===== src/rtl/mem_arb_pkg.sv =====
// -----------------------------------------------------------------------------
// mem_arb_pkg
//   Shared types and helpers for the unified-memory arbiter.
//   - arb_state_e : transaction FSM states (IDLE -> ISSUE -> WAIT* -> ACK)
//   - arb_gnt_e   : which requester owns the transaction in flight
//   - cnt_width   : bit width needed to hold a counter value 0..max_val
// -----------------------------------------------------------------------------
package mem_arb_pkg;

    typedef enum logic [1:0] {
        ST_IDLE  = 2'd0,
        ST_ISSUE = 2'd1,
        ST_WAIT  = 2'd2,
        ST_ACK   = 2'd3
    } arb_state_e;

    typedef enum logic {
        GNT_IF = 1'b0,
        GNT_LS = 1'b1
    } arb_gnt_e;

    // Width of a counter that must represent 0..max_val inclusive (never less than 1 bit).
    function automatic int unsigned cnt_width(input int unsigned max_val);
        int unsigned w;
        w = $clog2(max_val + 1);
        return (w < 1) ? 1 : w;
    endfunction

endpackage


===== src/rtl/mem_arb_starve_cnt.sv =====
// -----------------------------------------------------------------------------
// mem_arb_starve_cnt
//   Saturating counter of consecutive LSU grants taken while fetch was waiting.
//   Once it reaches STARVE_MAX the arbiter lets fetch through ahead of the LSU.
// Ports
//   i_clk    : clock, rising edge
//   i_rst_n  : asynchronous active-low reset, counter to 0
//   i_inc    : count one more LSU grant (ignored once saturated)
//   i_clr    : clear the counter (wins over i_inc)
//   o_sat    : counter has reached STARVE_MAX
// -----------------------------------------------------------------------------
module mem_arb_starve_cnt
    import mem_arb_pkg::*;
#(
    parameter int unsigned STARVE_MAX = 4
) (
    input  logic i_clk,
    input  logic i_rst_n,
    input  logic i_inc,
    input  logic i_clr,
    output logic o_sat
);

    localparam int unsigned CntW = cnt_width(STARVE_MAX);
    localparam logic [CntW-1:0] CntMax = CntW'(STARVE_MAX);

    logic [CntW-1:0] cnt_q;
    logic [CntW-1:0] cnt_d;

    always_comb begin
        cnt_d = cnt_q;
        if (i_clr) begin
            cnt_d = '0;
        end else if (i_inc && (cnt_q != CntMax)) begin
            cnt_d = cnt_q + 1'b1;
        end
    end

    always_ff @(posedge i_clk or negedge i_rst_n) begin
        if (!i_rst_n) begin
            cnt_q <= '0;
        end else begin
            cnt_q <= cnt_d;
        end
    end

    assign o_sat = (cnt_q == CntMax);

endmodule


===== src/rtl/mem_arbiter.sv =====
// -----------------------------------------------------------------------------
// mem_arbiter
//   Shares one single-port synchronous SRAM between instruction fetch (IF) and
//   the LSU (LS). One transaction at a time; LS has fixed priority, but after
//   STARVE_MAX consecutive LS grants with IF waiting, IF is served next.
//
// Ports
//   i_clk, i_rst_n                 : clock, asynchronous active-low reset
//   i_if_req / i_if_addr           : fetch request, held until o_if_ack
//   o_if_ack / o_if_rdata          : fetch completion pulse, fetched word (held)
//   i_ls_req / i_ls_wren           : LSU request, 1 = store, 0 = load
//   i_ls_addr/i_ls_mask/i_ls_wdata : LSU payload, held until o_ls_ack
//   o_ls_ack / o_ls_rdata          : LSU completion pulse, load word (held)
//   o_mem_en / o_mem_we            : SRAM strobe (one cycle) and write enable
//   o_mem_addr/o_mem_bmask/o_mem_wdata : latched SRAM payload
//   i_mem_rdata                    : SRAM read data, valid MEM_LAT cycles after o_mem_en
//   o_busy                         : FSM is not idle
//
// Timing with a request first seen in IDLE at T0:
//   store      : o_mem_en at T0+1, ack at T0+2
//   load/fetch : o_mem_en at T0+1, ack at T0+MEM_LAT+2
// -----------------------------------------------------------------------------
module mem_arbiter
    import mem_arb_pkg::*;
#(
    parameter int unsigned ADDR_W     = 32,
    parameter int unsigned DATA_W     = 32,
    parameter int unsigned MEM_LAT    = 1,
    parameter int unsigned STARVE_MAX = 4
) (
    input  logic                  i_clk,
    input  logic                  i_rst_n,

    input  logic                  i_if_req,
    input  logic [ADDR_W-1:0]     i_if_addr,
    output logic                  o_if_ack,
    output logic [DATA_W-1:0]     o_if_rdata,

    input  logic                  i_ls_req,
    input  logic                  i_ls_wren,
    input  logic [ADDR_W-1:0]     i_ls_addr,
    input  logic [DATA_W/8-1:0]   i_ls_mask,
    input  logic [DATA_W-1:0]     i_ls_wdata,
    output logic                  o_ls_ack,
    output logic [DATA_W-1:0]     o_ls_rdata,

    output logic                  o_mem_en,
    output logic                  o_mem_we,
    output logic [ADDR_W-1:0]     o_mem_addr,
    output logic [DATA_W/8-1:0]   o_mem_bmask,
    output logic [DATA_W-1:0]     o_mem_wdata,
    input  logic [DATA_W-1:0]     i_mem_rdata,

    output logic                  o_busy
);

    localparam int unsigned MaskW = DATA_W / 8;
    localparam int unsigned WaitW = cnt_width(MEM_LAT);
    localparam logic [WaitW-1:0] WaitLast = WaitW'(MEM_LAT - 1);

    arb_state_e          state_q,     state_d;
    arb_gnt_e            gnt_q,       gnt_d;
    logic [WaitW-1:0]    wait_cnt_q,  wait_cnt_d;
    logic                mem_we_q,    mem_we_d;
    logic [ADDR_W-1:0]   mem_addr_q,  mem_addr_d;
    logic [MaskW-1:0]    mem_bmask_q, mem_bmask_d;
    logic [DATA_W-1:0]   mem_wdata_q, mem_wdata_d;
    logic [DATA_W-1:0]   if_rdata_q,  if_rdata_d;
    logic [DATA_W-1:0]   ls_rdata_q,  ls_rdata_d;

    logic grant_ls;
    logic grant_if;
    logic starve_inc;
    logic starve_clr;
    logic starve_sat;

    mem_arb_starve_cnt #(
        .STARVE_MAX (STARVE_MAX)
    ) u_starve_cnt (
        .i_clk   (i_clk),
        .i_rst_n (i_rst_n),
        .i_inc   (starve_inc),
        .i_clr   (starve_clr),
        .o_sat   (starve_sat)
    );

    // Arbitration only happens in IDLE; the grant decision is combinational on
    // the requests present in that cycle.
    always_comb begin
        grant_ls = 1'b0;
        grant_if = 1'b0;
        if (state_q == ST_IDLE) begin
            if (i_ls_req && !starve_sat) begin
                grant_ls = 1'b1;
            end else if (i_if_req) begin
                grant_if = 1'b1;
            end else if (i_ls_req) begin
                // IF is not asking, so the starvation guard does not apply.
                grant_ls = 1'b1;
            end
        end
    end

    always_comb begin
        state_d     = state_q;
        gnt_d       = gnt_q;
        wait_cnt_d  = wait_cnt_q;
        mem_we_d    = mem_we_q;
        mem_addr_d  = mem_addr_q;
        mem_bmask_d = mem_bmask_q;
        mem_wdata_d = mem_wdata_q;
        if_rdata_d  = if_rdata_q;
        ls_rdata_d  = ls_rdata_q;
        starve_inc  = 1'b0;
        starve_clr  = 1'b0;

        case (state_q)
            ST_IDLE: begin
                if (!i_if_req) begin
                    starve_clr = 1'b1;
                end
                if (grant_ls) begin
                    gnt_d       = GNT_LS;
                    mem_addr_d  = i_ls_addr;
                    mem_bmask_d = i_ls_mask;
                    mem_wdata_d = i_ls_wdata;
                    mem_we_d    = i_ls_wren;
                    state_d     = ST_ISSUE;
                    starve_inc  = i_if_req;
                end else if (grant_if) begin
                    // Fetch is always a full-word read; wdata is irrelevant and left as is.
                    gnt_d       = GNT_IF;
                    mem_addr_d  = i_if_addr;
                    mem_bmask_d = '1;
                    mem_we_d    = 1'b0;
                    state_d     = ST_ISSUE;
                    starve_clr  = 1'b1;
                end
            end

            ST_ISSUE: begin
                wait_cnt_d = '0;
                state_d    = mem_we_q ? ST_ACK : ST_WAIT;
            end

            ST_WAIT: begin
                if (wait_cnt_q == WaitLast) begin
                    wait_cnt_d = '0;
                    state_d    = ST_ACK;
                    if (gnt_q == GNT_IF) begin
                        if_rdata_d = i_mem_rdata;
                    end else begin
                        ls_rdata_d = i_mem_rdata;
                    end
                end else begin
                    wait_cnt_d = wait_cnt_q + 1'b1;
                end
            end

            ST_ACK: begin
                state_d = ST_IDLE;
            end

            default: begin
                state_d = ST_IDLE;
            end
        endcase
    end

    always_ff @(posedge i_clk or negedge i_rst_n) begin
        if (!i_rst_n) begin
            state_q     <= ST_IDLE;
            gnt_q       <= GNT_IF;
            wait_cnt_q  <= '0;
            mem_we_q    <= 1'b0;
            mem_addr_q  <= '0;
            mem_bmask_q <= '0;
            mem_wdata_q <= '0;
            if_rdata_q  <= '0;
            ls_rdata_q  <= '0;
        end else begin
            state_q     <= state_d;
            gnt_q       <= gnt_d;
            wait_cnt_q  <= wait_cnt_d;
            mem_we_q    <= mem_we_d;
            mem_addr_q  <= mem_addr_d;
            mem_bmask_q <= mem_bmask_d;
            mem_wdata_q <= mem_wdata_d;
            if_rdata_q  <= if_rdata_d;
            ls_rdata_q  <= ls_rdata_d;
        end
    end

    // Strobes decode straight from the state register, so reset clears them at once.
    assign o_mem_en    = (state_q == ST_ISSUE);
    assign o_if_ack    = (state_q == ST_ACK) && (gnt_q == GNT_IF);
    assign o_ls_ack    = (state_q == ST_ACK) && (gnt_q == GNT_LS);
    assign o_busy      = (state_q != ST_IDLE);

    assign o_mem_we    = mem_we_q;
    assign o_mem_addr  = mem_addr_q;
    assign o_mem_bmask = mem_bmask_q;
    assign o_mem_wdata = mem_wdata_q;
    assign o_if_rdata  = if_rdata_q;
    assign o_ls_rdata  = ls_rdata_q;

endmodule


===== config.mk =====
export PLATFORM = asap7
export DESIGN_NAME = mem_arbiter
export DESIGN_NICKNAME = d
export VERILOG_FILES = /design/src/rtl/mem_arb_pkg.sv /design/src/rtl/mem_arb_starve_cnt.sv /design/src/rtl/mem_arbiter.sv
export SDC_FILE = /design/constraint.sdc
export NUM_CORES = 1
export LEC_CHECK = 0
export BUFFER_PORTS_ARGS = -buffer_cell BUFx2_ASAP7_75t_R
export CORE_MARGIN = 0.75
export CORE_UTILIZATION = 49
export CORNER = TC
export CTS_CLUSTER_SIZE = 20
export DETAILED_ROUTE_END_ITERATION = 12
export MAX_ROUTING_LAYER = M5
export PLACE_DENSITY = 0.9
export SETUP_SLACK_MARGIN = 2.0
export SLEW_MARGIN = 20
export SYNTH_ARGS = -nofsm -noshare
export SYNTH_HDL_FRONTEND = slang
export SYNTH_SLANG_ARGS = --single-unit

===== constraint.sdc =====
# times in ps, capacitances in fF
create_clock -name i_clk -period 350 [get_ports i_clk]
set_input_delay 17.5 -clock i_clk [delete_from_list [all_inputs] [get_ports i_clk]]
set_output_delay 17.5 -clock i_clk [all_outputs]
set_load 5 [all_outputs]

==> qor.yml, run 1 <==
worstSetupEndpointType: "flop"
rsz0062_at_grt: "false"
achievable-frequency_mhz: 2900
tightestPinTransition_ps: 234
grt_util_m3: 0.302
netlist_area_um2: 96.5
synthToLayoutAreaGrowth_pct: 62.3
setup_slack_ps: 5.69
globalRoute.totalOverflow: 0
globalRoutem2Util: 0.285
yosys-top-cells-count: "INVx1_ASAP7_75t_R (144), DFFASRHQNx1_ASAP7_75t_R (139), AO21x1_ASAP7_75t_R (66), AND2x2_ASAP7_75t_R (36), AOI22x1_ASAP7_75t_R (36)"
async_flop_share: 1.00
p_clk_frac: 0.145
grt_max_degree: 65
final-setup-viol-count: 0
swShare: 0.448
buffer_ports.inserted: 273
finalCoreUtilization: 0.813
final.min_clock_period_ps: 344
post-synth-top-count-cell: "INVx1_ASAP7_75t_R"
post_synth.cell_area_avg_um2: 0.148
internal_power_uw: 1760
slew_violations: 0
synth_top_area_share: 0.546
nNetsFinal: 1577
cp.required_ps: 415
numClockSinks: 139
layout-drive-gt1-share: 0.540
p_leak_uw: 0.113
rows: 51
wire_per_inst_um: 2.23
first_global_vias: 8765
die-area_um2: 241
tritoncts_buffer_count: 17
hold_violations: 0
finalCritPeriodShare: 0.984
pwr_density_cell_nw_per_um2: 20300
postSynth.topFlopCell: "DFFASRHQNx1_ASAP7_75t_R"
cts.htree.levels: 4
grt_util_all_layers: 0.185
dr_wl_m4_um: 562
dpl.hpwl_mm: 1.65
p_comb_frac: 0.560
worst_ir_drop_vdd_uv: 7640
first_iter_violations: 339
critical_path.startpoint_type: "flop"
timing_worst_setup_path_type: "reg -> reg"
instances_no_fill: 1555
antenna_cells_inserted: 0
cells_after_synthesis: 651
routed_wl_mm: 3.46
seq_power_share: 0.295
detailed_routing_iterations_pass_1: 4
gr-max-usage-layer: "M3"
yosysWarnings: 1
slew_headroom: 0.268
initial_core_util: 0.501
timing.critical_path.slowest_cell_delay_ps: 90
global_route_wire_length_before_repair_mm: 4.38
status: "finished, final reports clean"
wp_buf_inv: 3
cts_tree: "built"
cpLargestDelayFamily: "buffers and inverters"
via_count: 10000
ctsRootBufferMaster: "BUFx4_ASAP7_75t_R"
ys_top_cells_by_area: "DFFASRHQNx1_ASAP7_75t_R (55%), INVx1_ASAP7_75t_R (6.5%), AO21x1_ASAP7_75t_R (6.0%), AOI22x1_ASAP7_75t_R (5.4%), AOI21x1_ASAP7_75t_R (3.9%)"
io_pins: 274
sequential_element_share_of_the_synthesized_area: 0.546
synth-seq-cells: 139
ant_nets: 0
m3_wirelength_mm: 1.81
vias_per_cell: 6.46
pre_cts_ws_ps: 58.1
wl_m2_um: 947
critPathArrivalTime_ps: 410
globalplace.congestion: 0.615
worst_path_most_repeated_cell: "BUFx2_ASAP7_75t_R"
switching_power_uw: 1430
chip_height_um: 15.5
finClkSkew_ps: 5.54
clock_path_buffers: 2
residual_drc: 0
use_m4: 0.0625
drv.max_cap_violation_count: 0
clkLatencyLatePin_ps: 84
reg_clk_slew_reported_paths_ps: 18
dp_cells: 1134
yosys.area.top_type: "DFFASRHQNx1_ASAP7_75t_R"
crit_chain: "AND3x1 > OA31x2 > BUFx3 > AOI21x1 > BUFx2 > AOI22x1 > BUFx2"
hold_path_class: "in -> reg"
synth_cell_type_count: 28
maximum_net_fanout_on_the_critical_path: 20
core_um2: 193
fin_tns_setup_ps: 0
die_width_um: 15.5
slowest_stage_cell_crit_path: "DFFASRHQNx1_ASAP7_75t_R"
-- layout by cell type (no fill, tap or decap) --
cell type,instances
AND4x1_ASAP7_75t_R,34
AO22x2_ASAP7_75t_R,1
AO22x1_ASAP7_75t_R,1
AO32x1_ASAP7_75t_R,2
TIEHIx1_ASAP7_75t_R,139
BUFx3_ASAP7_75t_R,6
OA31x2_ASAP7_75t_R,1
OAI21x1_ASAP7_75t_R,1
AO31x2_ASAP7_75t_R,1
AO21x2_ASAP7_75t_R,32
CKINVDCx6p67_ASAP7_75t_R,1
INVx6_ASAP7_75t_R,4
INVx1_ASAP7_75t_R,144
AND2x2_ASAP7_75t_R,36
CKINVDCx5p33_ASAP7_75t_R,1
NAND2x1_ASAP7_75t_R,33
INVx5_ASAP7_75t_R,2
NAND3x1_ASAP7_75t_R,1
INVx3_ASAP7_75t_R,3
DFFASRHQNx1_ASAP7_75t_R,139
AND3x1_ASAP7_75t_R,4
AOI22x1_ASAP7_75t_R,36
BUFx8_ASAP7_75t_R,1
XOR2x2_ASAP7_75t_R,2
BUFx10_ASAP7_75t_R,18
INVx4_ASAP7_75t_R,3
AOI21x1_ASAP7_75t_R,32
BUFx4_ASAP7_75t_R,2
BUFx2_ASAP7_75t_R,661
NOR2x1_ASAP7_75t_R,32
BUFx6f_ASAP7_75t_R,8
AO21x1_ASAP7_75t_R,66
OR3x1_ASAP7_75t_R,4
OA21x2_ASAP7_75t_R,2
-- worst paths after layout --
path | start | to | slack, ps | depth (start not counted)
max in group asynchronous | i_rst_n | gnt_q | 238 | 5
min in group asynchronous | i_rst_n | o_if_rdata[3] | 9 | 5
max reg2reg | state_q[1] | o_mem_addr[28] | 6 | 7
min | i_mem_rdata[26] | o_ls_rdata[26] | 4 | 5
max | state_q[1] | o_mem_addr[28] | 6 | 7
min reg2reg | o_mem_bmask[0] | o_mem_bmask[0] | 68 | 1
-- metrics by stage --
stage                     power [µW]  hold WS (ps)  cell area, µm²
after floorplan                 2070         -3.66             103
final                           3180          4.16             157
after global routing            3250       -0.0457             157
after CTS                       3050         -42.2             145
after detailed placement        2400          40.1             123
after global placement          2380          39.8             123
-- what timing repair did --
item                                   in CTS  in global routing
gates resized for setup                     0                  0
setup buffers                               0                  0
endpoints found under the hold margin     187                 77
hold buffers                              234                155
-- power groups by stage --
stage | clock, µW | combinational [µW] | sequential (µW)
after floorplan | 0 | 1160 | 903
after global placement | 0 | 1460 | 922
after detailed placement | 0 | 1470 | 927
after CTS | 459 | 1670 | 919
after global routing | 475 | 1830 | 947
final | 461 | 1780 | 941
-- layout make-up --
cell class / count / area, µm²
clock buffer: 19 / 3.75
tie: 139 / 6.08
multi-input combinational: 321 / 32.8
tap: 102 / 2.97
sequential: 139 / 52.7
inverter: 145 / 6.37
fill: 646 / 36.0
timing repair buffer: 677 / 50.2
clock inverter: 13 / 1.75
-- kinds of logic after synthesis --
kind of cell    share of synthesized area
compound gates                      0.200
xor+xnor                          0.00332
buf+inv                             0.114
flops                               0.546
other cells                      0.000453
simple gates                        0.136
-- sequential cells by signal, indices dropped and copies added (netlist names) --
register / cells
o_mem_wdata: 32
o_mem_addr: 32
gnt_q: 1
u_starve_cnt.cnt_q: 3
o_mem_bmask: 4
o_mem_we: 1
o_ls_rdata: 32
state_q: 2
o_if_rdata: 32
-- tightest hold or removal path, cell delays in order --
cell and delay (ps):
BUFx2_ASAP7_75t_R 15, BUFx2_ASAP7_75t_R 17, BUFx2_ASAP7_75t_R 18, AND4x1_ASAP7_75t_R 17, AO21x1_ASAP7_75t_R 19
-- routing by layer --
layer / vias to the layer above / share of wire
M2: 5144 / 0.27
M6: 0 / 0
M3: 1209 / 0.52
M7: - / 0
M5: 0 / 0.041
M4: 186 / 0.16
M1: 3508 / -
Note: power is estimated with default switching activity, not from simulation.
==> run 2, diff against run 1 <==
--- a/config.mk
+++ b/config.mk
@@ -5,6 +5,7 @@
 export SDC_FILE = /design/constraint.sdc
 export NUM_CORES = 1
 export LEC_CHECK = 0
+export ABC_AREA = 1
 export BUFFER_PORTS_ARGS = -buffer_cell BUFx2_ASAP7_75t_R
 export CORE_MARGIN = 0.75
 export CORE_UTILIZATION = 49
==> run 2 against run 1 <==
The flow now finishes with violations (setup timing). Global-route usage decreased by 1.3 points. Power grew 4.0%. Sequential share of layout area shrank 0.82 points. First-iteration DRC count down 22%. Non-clock buffer count increased by 47. Cell area up 2.5%. Sequential power increased by 2.6%. Critical endpoint is now o_mem_addr[2]. Highest routed layer unchanged.
==> qor.yml, run 2 <==
setup_slack_ps: -6.66  # -12.3 ps
finalCritPeriodShare: 1.02  # +0.0353
critPathArrivalTime_ps: 421  # +11 ps
globalRoute.totalOverflow: 0  # unchanged
slew_headroom: 0.305  # +0.0370
finClkSkew_ps: 4.59  # -0.954 ps
cp.required_ps: 414  # about the same
grt_max_degree: 70  # +7.7%
clock_path_buffers: 2  # unchanged
residual_drc: 0  # unchanged
cts.htree.levels: 4  # unchanged
critical_path.startpoint_type: "flop"
initial_core_util: 0.501  # about the same
drv.max_cap_violation_count: 0  # unchanged
pre_cts_ws_ps: 70.9  # +12.8 ps
global_route_wire_length_before_repair_mm: 4.10  # -6.3%
die-area_um2: 241  # about the same
dp_cells: 1159  # +2.2%
synthToLayoutAreaGrowth_pct: 66.5
layout.cells.most_common_list: "BUFx2_ASAP7_75t_R (712), INVx1_ASAP7_75t_R (140), DFFASRHQNx1_ASAP7_75t_R (139), TIEHIx1_ASAP7_75t_R (139), NOR2x1_ASAP7_75t_R (103)"
detailed_routing_iterations_pass_1: 4  # unchanged
instances_no_fill: 1629  # +4.8%
slew_violations: 0  # unchanged
vias_per_cell: 6.09  # -5.8%
timing_worst_setup_path_type: "reg -> reg"
core_um2: 193  # unchanged
final.min_clock_period_ps: 357  # +12.3 ps
routed_wl_mm: 3.28  # -5.2%
placedInstanceArea_um2: 123  # +0.55%
synth_cell_type_count: 23  # -18%
synth-seq-cells: 139  # unchanged
clkLatencyLatePin_ps: 82  # about the same
antenna_cells_inserted: 0  # unchanged
netlist_area_um2: 96.4  # about the same
first_iter_violations: 265  # -22%
io_pins: 274  # unchanged
yosys.area.top_type: "DFFASRHQNx1_ASAP7_75t_R"
via_count: 9917  # -1.3%
nNetsFinal: 1653  # +4.8%
worst_ir_drop_vdd_uv: 8220  # +7.7%
hold_path_class: "in -> reg"
hold_violations: 0  # unchanged
ctsRootBufferMaster: "BUFx4_ASAP7_75t_R"
post-synth-top-count-cell: "INVx1_ASAP7_75t_R"
status: "finished with violations"
ys_top_cells_by_area: "DFFASRHQNx1_ASAP7_75t_R (55%), NOR2x1_ASAP7_75t_R (9.3%), OAI21x1_ASAP7_75t_R (8.0%), INVx1_ASAP7_75t_R (6.4%), NAND2x1_ASAP7_75t_R (6.1%)"
chip_height_um: 15.5  # about the same
final-setup-viol-count: 3  # +3
p_leak_uw: 0.115  # +2.2%
globalplace.congestion: 0.613  # -0.41%
layout-drive-gt1-share: 0.523  # -0.0177
async_flop_share: 1.00  # unchanged
failed_checks: "setup timing"
pwr_density_cell_nw_per_um2: 20600  # +1.5%
worstSetupEndpointType: "flop"
cts_tree: "built"
yosys-top-cells-count: "INVx1_ASAP7_75t_R (140), DFFASRHQNx1_ASAP7_75t_R (139), NOR2x1_ASAP7_75t_R (103), NAND2x1_ASAP7_75t_R (67), OAI21x1_ASAP7_75t_R (66)"
achievable-frequency_mhz: 2800  # -3.5%
die_width_um: 15.5  # about the same
most_common_cell_after_layout_fill_and_taps_aside: "BUFx2_ASAP7_75t_R"
dpl.hpwl_mm: 1.55  # -5.8%
yosysWarnings: 1  # unchanged
numClockSinks: 139  # unchanged
grt_util_all_layers: 0.172  # -0.0127
number_of_buffers_inserted_by_post_cts_setup_repair: 0  # unchanged
cells_after_synthesis: 671  # +3.1%
fin_area_um2: 161  # +2.5%
tritoncts_buffer_count: 17  # unchanged
postSynth.topFlopCell: "DFFASRHQNx1_ASAP7_75t_R"
first_global_vias: 8586  # -2.0%
ant_nets: 0  # unchanged
sequential_element_share_of_the_synthesized_area: 0.546  # about the same
post_synth.cell_area_avg_um2: 0.144  # -3.1%
maximum_net_fanout_on_the_critical_path: 69  # +250%
rows: 51  # unchanged
finalCoreUtilization: 0.833  # +0.0204
wire_per_inst_um: 2.01  # -9.5%
reg_clk_slew_reported_paths_ps: 16  # -2 ps
tightestPinTransition_ps: 222  # -11.8 ps
synth_top_area_share: 0.546  # about the same
buffer_ports.inserted: 273  # unchanged
## run 2: cell count changes after synthesis, sizes merged, moves of 33 or more
cell,delta
OAI21,+65
AO21,-33
NOR2,+72
NAND2,+35
AND2,-36
AOI22,-36
AND4,-34
## run 2: area by class of cell
class                   count  area, µm²
repair buffers            724       53.3
clock inverters             8      0.700
well taps                 102       2.97
fillers                   616       32.1
clock buffers              22       4.33
tie cells                 139       6.08
flip-flops and latches    139       52.7
inverters                 141       6.21
multi-input cells         354       34.2
## run 2: worst paths after layout
check	start	endpoint	slack, ps	cells past startpoint
max	state_q[1]	o_mem_addr[2]	-7	8
min	i_mem_rdata[30]	o_ls_rdata[30]	7	5
max reg2reg	state_q[1]	o_mem_addr[2]	-7	8
min reg2reg	o_ls_rdata[30]	o_ls_rdata[30]	77	2
max in group asynchronous	i_rst_n	o_mem_addr[9]	241	5
min in group asynchronous	i_rst_n	o_mem_bmask[3]	14	5
## run 2: through the flow
step,hold slack [ps],power (µW),setup TNS [ps]
floorplan,-3.66,2130,0
global placement,40.9,2450,0
detailed placement,41.5,2480,0
CTS,-44.4,3120,0
global route,3.50,3390,-17.2
finish,7.01,3310,-19.6
## run 2: metal layers
layer	wire, µm	vias to the layer above	GRT usage
M1	-	3579	-
M2	920	5075	0.278
M3	1740	1099	0.276
M4	492	164	0.0517
M5	123	0	0.0406
M6	0	0	-
M7	0	-	-
## run 2: where the power goes
group	switching [µW]	total (µW)	internal [µW]	leakage [µW]
clock network	194	459	265	0.00725
logic	1090	1890	798	0.0837
registers	165	965	801	0.0244
total	1450	3310	1860	0.115
## run 2: what timing repair did
| action | in CTS | in global routing |
|---|---|---|
| hold buffers | 239 | 201 |
| resized for setup | 0 | 0 |
| hold endpoints to repair | 187 | 140 |
| setup endpoints to repair | 0 | 0 |
## run 2: critical path, stage by stage (launching register included)
cell and delay [ps]:
DFFASRHQNx1_ASAP7_75t_R 80, NAND2x2_ASAP7_75t_R 40, NOR2x1_ASAP7_75t_R 20, OAI21x1_ASAP7_75t_R 14
BUFx10_ASAP7_75t_R 33, NOR2x1_ASAP7_75t_R 33, BUFx2_ASAP7_75t_R 29, OAI21x1_ASAP7_75t_R 13
BUFx2_ASAP7_75t_R 20
## run 2: cells by family (layout without fill, tap and decap cells)
logic type | after synthesis | in the layout | synth area share
AND/OR/NAND/NOR | 179 | 179 | 0.165
XOR/XNOR | 3 | 3 | 0.00499
buffers and inverters | 177 | 895 | 0.0983
AO/OA/AOI/OAI | 172 | 172 | 0.185
other | 1 | 139 | 0.000454
flip-flops | 139 | 139 | 0.546
==> run 3, diff against run 2 <==
--- a/config.mk
+++ b/config.mk
@@ -8,13 +8,15 @@
 export ABC_AREA = 1
 export BUFFER_PORTS_ARGS = -buffer_cell BUFx2_ASAP7_75t_R
 export CORE_MARGIN = 0.75
-export CORE_UTILIZATION = 49
+export CORE_UTILIZATION = 46
 export CORNER = TC
 export CTS_CLUSTER_SIZE = 20
 export DETAILED_ROUTE_END_ITERATION = 12
 export MAX_ROUTING_LAYER = M5
-export PLACE_DENSITY = 0.9
+export PLACE_DENSITY = 0.89
+export RECOVER_POWER = 25
 export SETUP_SLACK_MARGIN = 2.0
+export SKIP_CTS_REPAIR_TIMING = 1
 export SLEW_MARGIN = 20
 export SYNTH_ARGS = -nofsm -noshare
 export SYNTH_HDL_FRONTEND = slang
==> constraint.sdc (replaced) <==
# times in ps, capacitances in fF
create_clock -name i_clk -period 290 [get_ports i_clk]
set_input_delay 14.5 -clock i_clk [delete_from_list [all_inputs] [get_ports i_clk]]
set_output_delay 14.5 -clock i_clk [all_outputs]
set_load 5 [all_outputs]
==> run 3 against run 2 <==
Power increased by 12%. The flow finishes with violations (hold timing, slew limit). Worst setup slack gained 13 ps. Highest routed layer unchanged. Hold slack got worse by 55 ps. Critical path depth decreased by 2. Clock-buffer cell count is 3 higher. Cell area down 8.8%. First-iteration DRC count fell by 23%.
==> qor.yml, run 3 (same netlist as run 2, synthesis figures left out) <==
status: "finished with violations"
failed_checks: "hold timing, slew limit"
nNetsFinal: 1455  # -12%
timing.critical_path.slowest_cell_delay_ps: 72  # -8 ps
cp.required_ps: 352  # -62 ps
final-setup-viol-count: 0  # -3
via_count: 8606  # -13%
numClockSinks: 139  # unchanged
residual_drc: 0  # unchanged
pre_cts_ws_ps: 20.2  # -50.7 ps
tritoncts_buffer_count: 17  # unchanged
initial_core_util: 0.467  # -0.0333
ctsRootBufferMaster: "BUFx4_ASAP7_75t_R"
clkLatencyLatePin_ps: 82  # about the same
regToRegStartpoint: "state_q[1]"
first_global_vias: 6957  # -19%
slew_headroom: -0.230  # -0.535
chip_height_um: 16.0  # +2.9%
crit_chain: "NAND2x2 > NOR2x1 > OAI21x1 > BUFx10 > NAND2x1 > OA21x2"
slowest_stage_cell_crit_path: "DFFASRHQNx1_ASAP7_75t_R"
globalRoute.totalOverflow: 0  # unchanged
maximum_net_fanout_on_the_critical_path: 61  # -12%
fin_tns_setup_ps: 0  # +19.6 ps
critical_path_launch_point: "state_q[1]"
wire_per_inst_um: 1.80  # -11%
grt_util_all_layers: 0.129  # -0.0426
rsz0062_at_grt: "false"
critical_path.startpoint_type: "flop"
routed_wl_mm: 2.59  # -21%
reg_clk_slew_reported_paths_ps: 19  # +3 ps
cts.htree.levels: 4  # unchanged
finalCritPeriodShare: 0.978  # -0.0407
final.min_clock_period_ps: 284  # -72.9 ps
io_pins: 274  # unchanged
pwr_density_cell_nw_per_um2: 25200  # +22%
hold_ws_ps: -47.6  # -54.6 ps
achievable-frequency_mhz: 3520  # +26%
critPathArrivalTime_ps: 346  # -75 ps
synthToLayoutAreaGrowth_pct: 51.8
slew_violations: 77  # +77
ant_nets: 0  # unchanged
hold_path_class: "in -> reg"
p_leak_uw: 0.102  # -12%
rows: 53  # +3.9%
die_width_um: 16.0  # +2.9%
die-area_um2: 255  # +5.9%
finClkSkew_ps: 4.60  # +0.0102 ps
timing_worst_setup_path_type: "reg -> reg"
buffer_ports.inserted: 273  # unchanged
layout-drive-gt1-share: 0.452  # -0.0703
hold_violations: 79  # +79
detailed_routing_iterations_pass_1: 4  # unchanged
first_iter_violations: 205  # -23%
drv.max_cap_violation_count: 0  # unchanged
min-delay-start: "i_if_addr[15]"
grt_max_degree: 77  # +10%
core_um2: 206  # +7.1%
antenna_cells_inserted: 0  # unchanged
cpLargestDelayFamily: "simple AND/OR/NAND/NOR gates"
dpl.hpwl_mm: 1.57  # +1.5%
clock_path_buffers: 2  # unchanged
worst_ir_drop_vdd_uv: 7220  # -12%
vias_per_cell: 5.99  # -1.6%
worstSetupEndpointType: "flop"
finalCoreUtilization: 0.709  # -0.124
layout.cells.most_common_list: "BUFx2_ASAP7_75t_R (517), INVx1_ASAP7_75t_R (140), DFFASRHQNx1_ASAP7_75t_R (139), TIEHIx1_ASAP7_75t_R (139), NOR2x1_ASAP7_75t_R (103)"
cts_tree: "built"
setup_slack_ps: 6.29  # +12.9 ps
tightestPinTransition_ps: 393  # +171 ps
globalplace.congestion: 0.587  # -4.2%
global_route_wire_length_before_repair_mm: 3.35  # -18%
wp_buf_inv: 1  # -2
most_common_cell_after_layout_fill_and_taps_aside: "BUFx2_ASAP7_75t_R"
[run 3: layout make-up]
class / count / area [µm²]
Multi-Input combinational cell: 354 / 34.2
Sequential cell: 139 / 52.7
Clock inverter: 7 / 0.642
Tie cell: 139 / 6.08
Inverter: 141 / 6.21
Clock buffer: 25 / 4.55
Timing Repair Buffer: 526 / 38.9
Fill cell: 863 / 60.0
Tap cell: 106 / 3.09
[run 3: path summary, 6_finish.rpt]
path	to	slack (ps)	depth (start not counted)
setup / recovery	o_mem_wdata[9]	6	6
hold / removal	o_mem_addr[15]	-48	3
hold reg to reg	o_mem_wdata[22]	71	2
min in group asynchronous	o_mem_bmask[2]	22	5
setup reg to reg	o_mem_wdata[9]	6	6
max in group asynchronous	o_mem_wdata[13]	125	5
[run 3: tightest hold or removal path, cell delays in order]
cell and delay [ps]:
BUFx2_ASAP7_75t_R 16, OAI21x1_ASAP7_75t_R 12, OAI21x1_ASAP7_75t_R 10
[run 3: layer usage]
layer	routed length [µm]	part of all wire	GRT usage
M7	0	0	-
M6	0	0	-
M5	101	0.039	0.0374
M4	356	0.14	0.0543
M3	1310	0.50	0.179
M2	824	0.32	0.224
[run 3: metrics by stage]
step                      cells  power, µW  instance area (µm²)
after floorplan             809       2570                  102
after global placement     1164       2970                  124
after detailed placement   1164       2990                  124
after CTS                  1196       3550                  129
after global routing       1437       3800                  146
final                      1437       3690                  146
[run 3: power breakdown]
group / switching, µW / internal, µW / leakage [µW]
registers: 189 / 966 / 0.0244
clock network: 233 / 329 / 0.00740
logic: 1200 / 775 / 0.0697
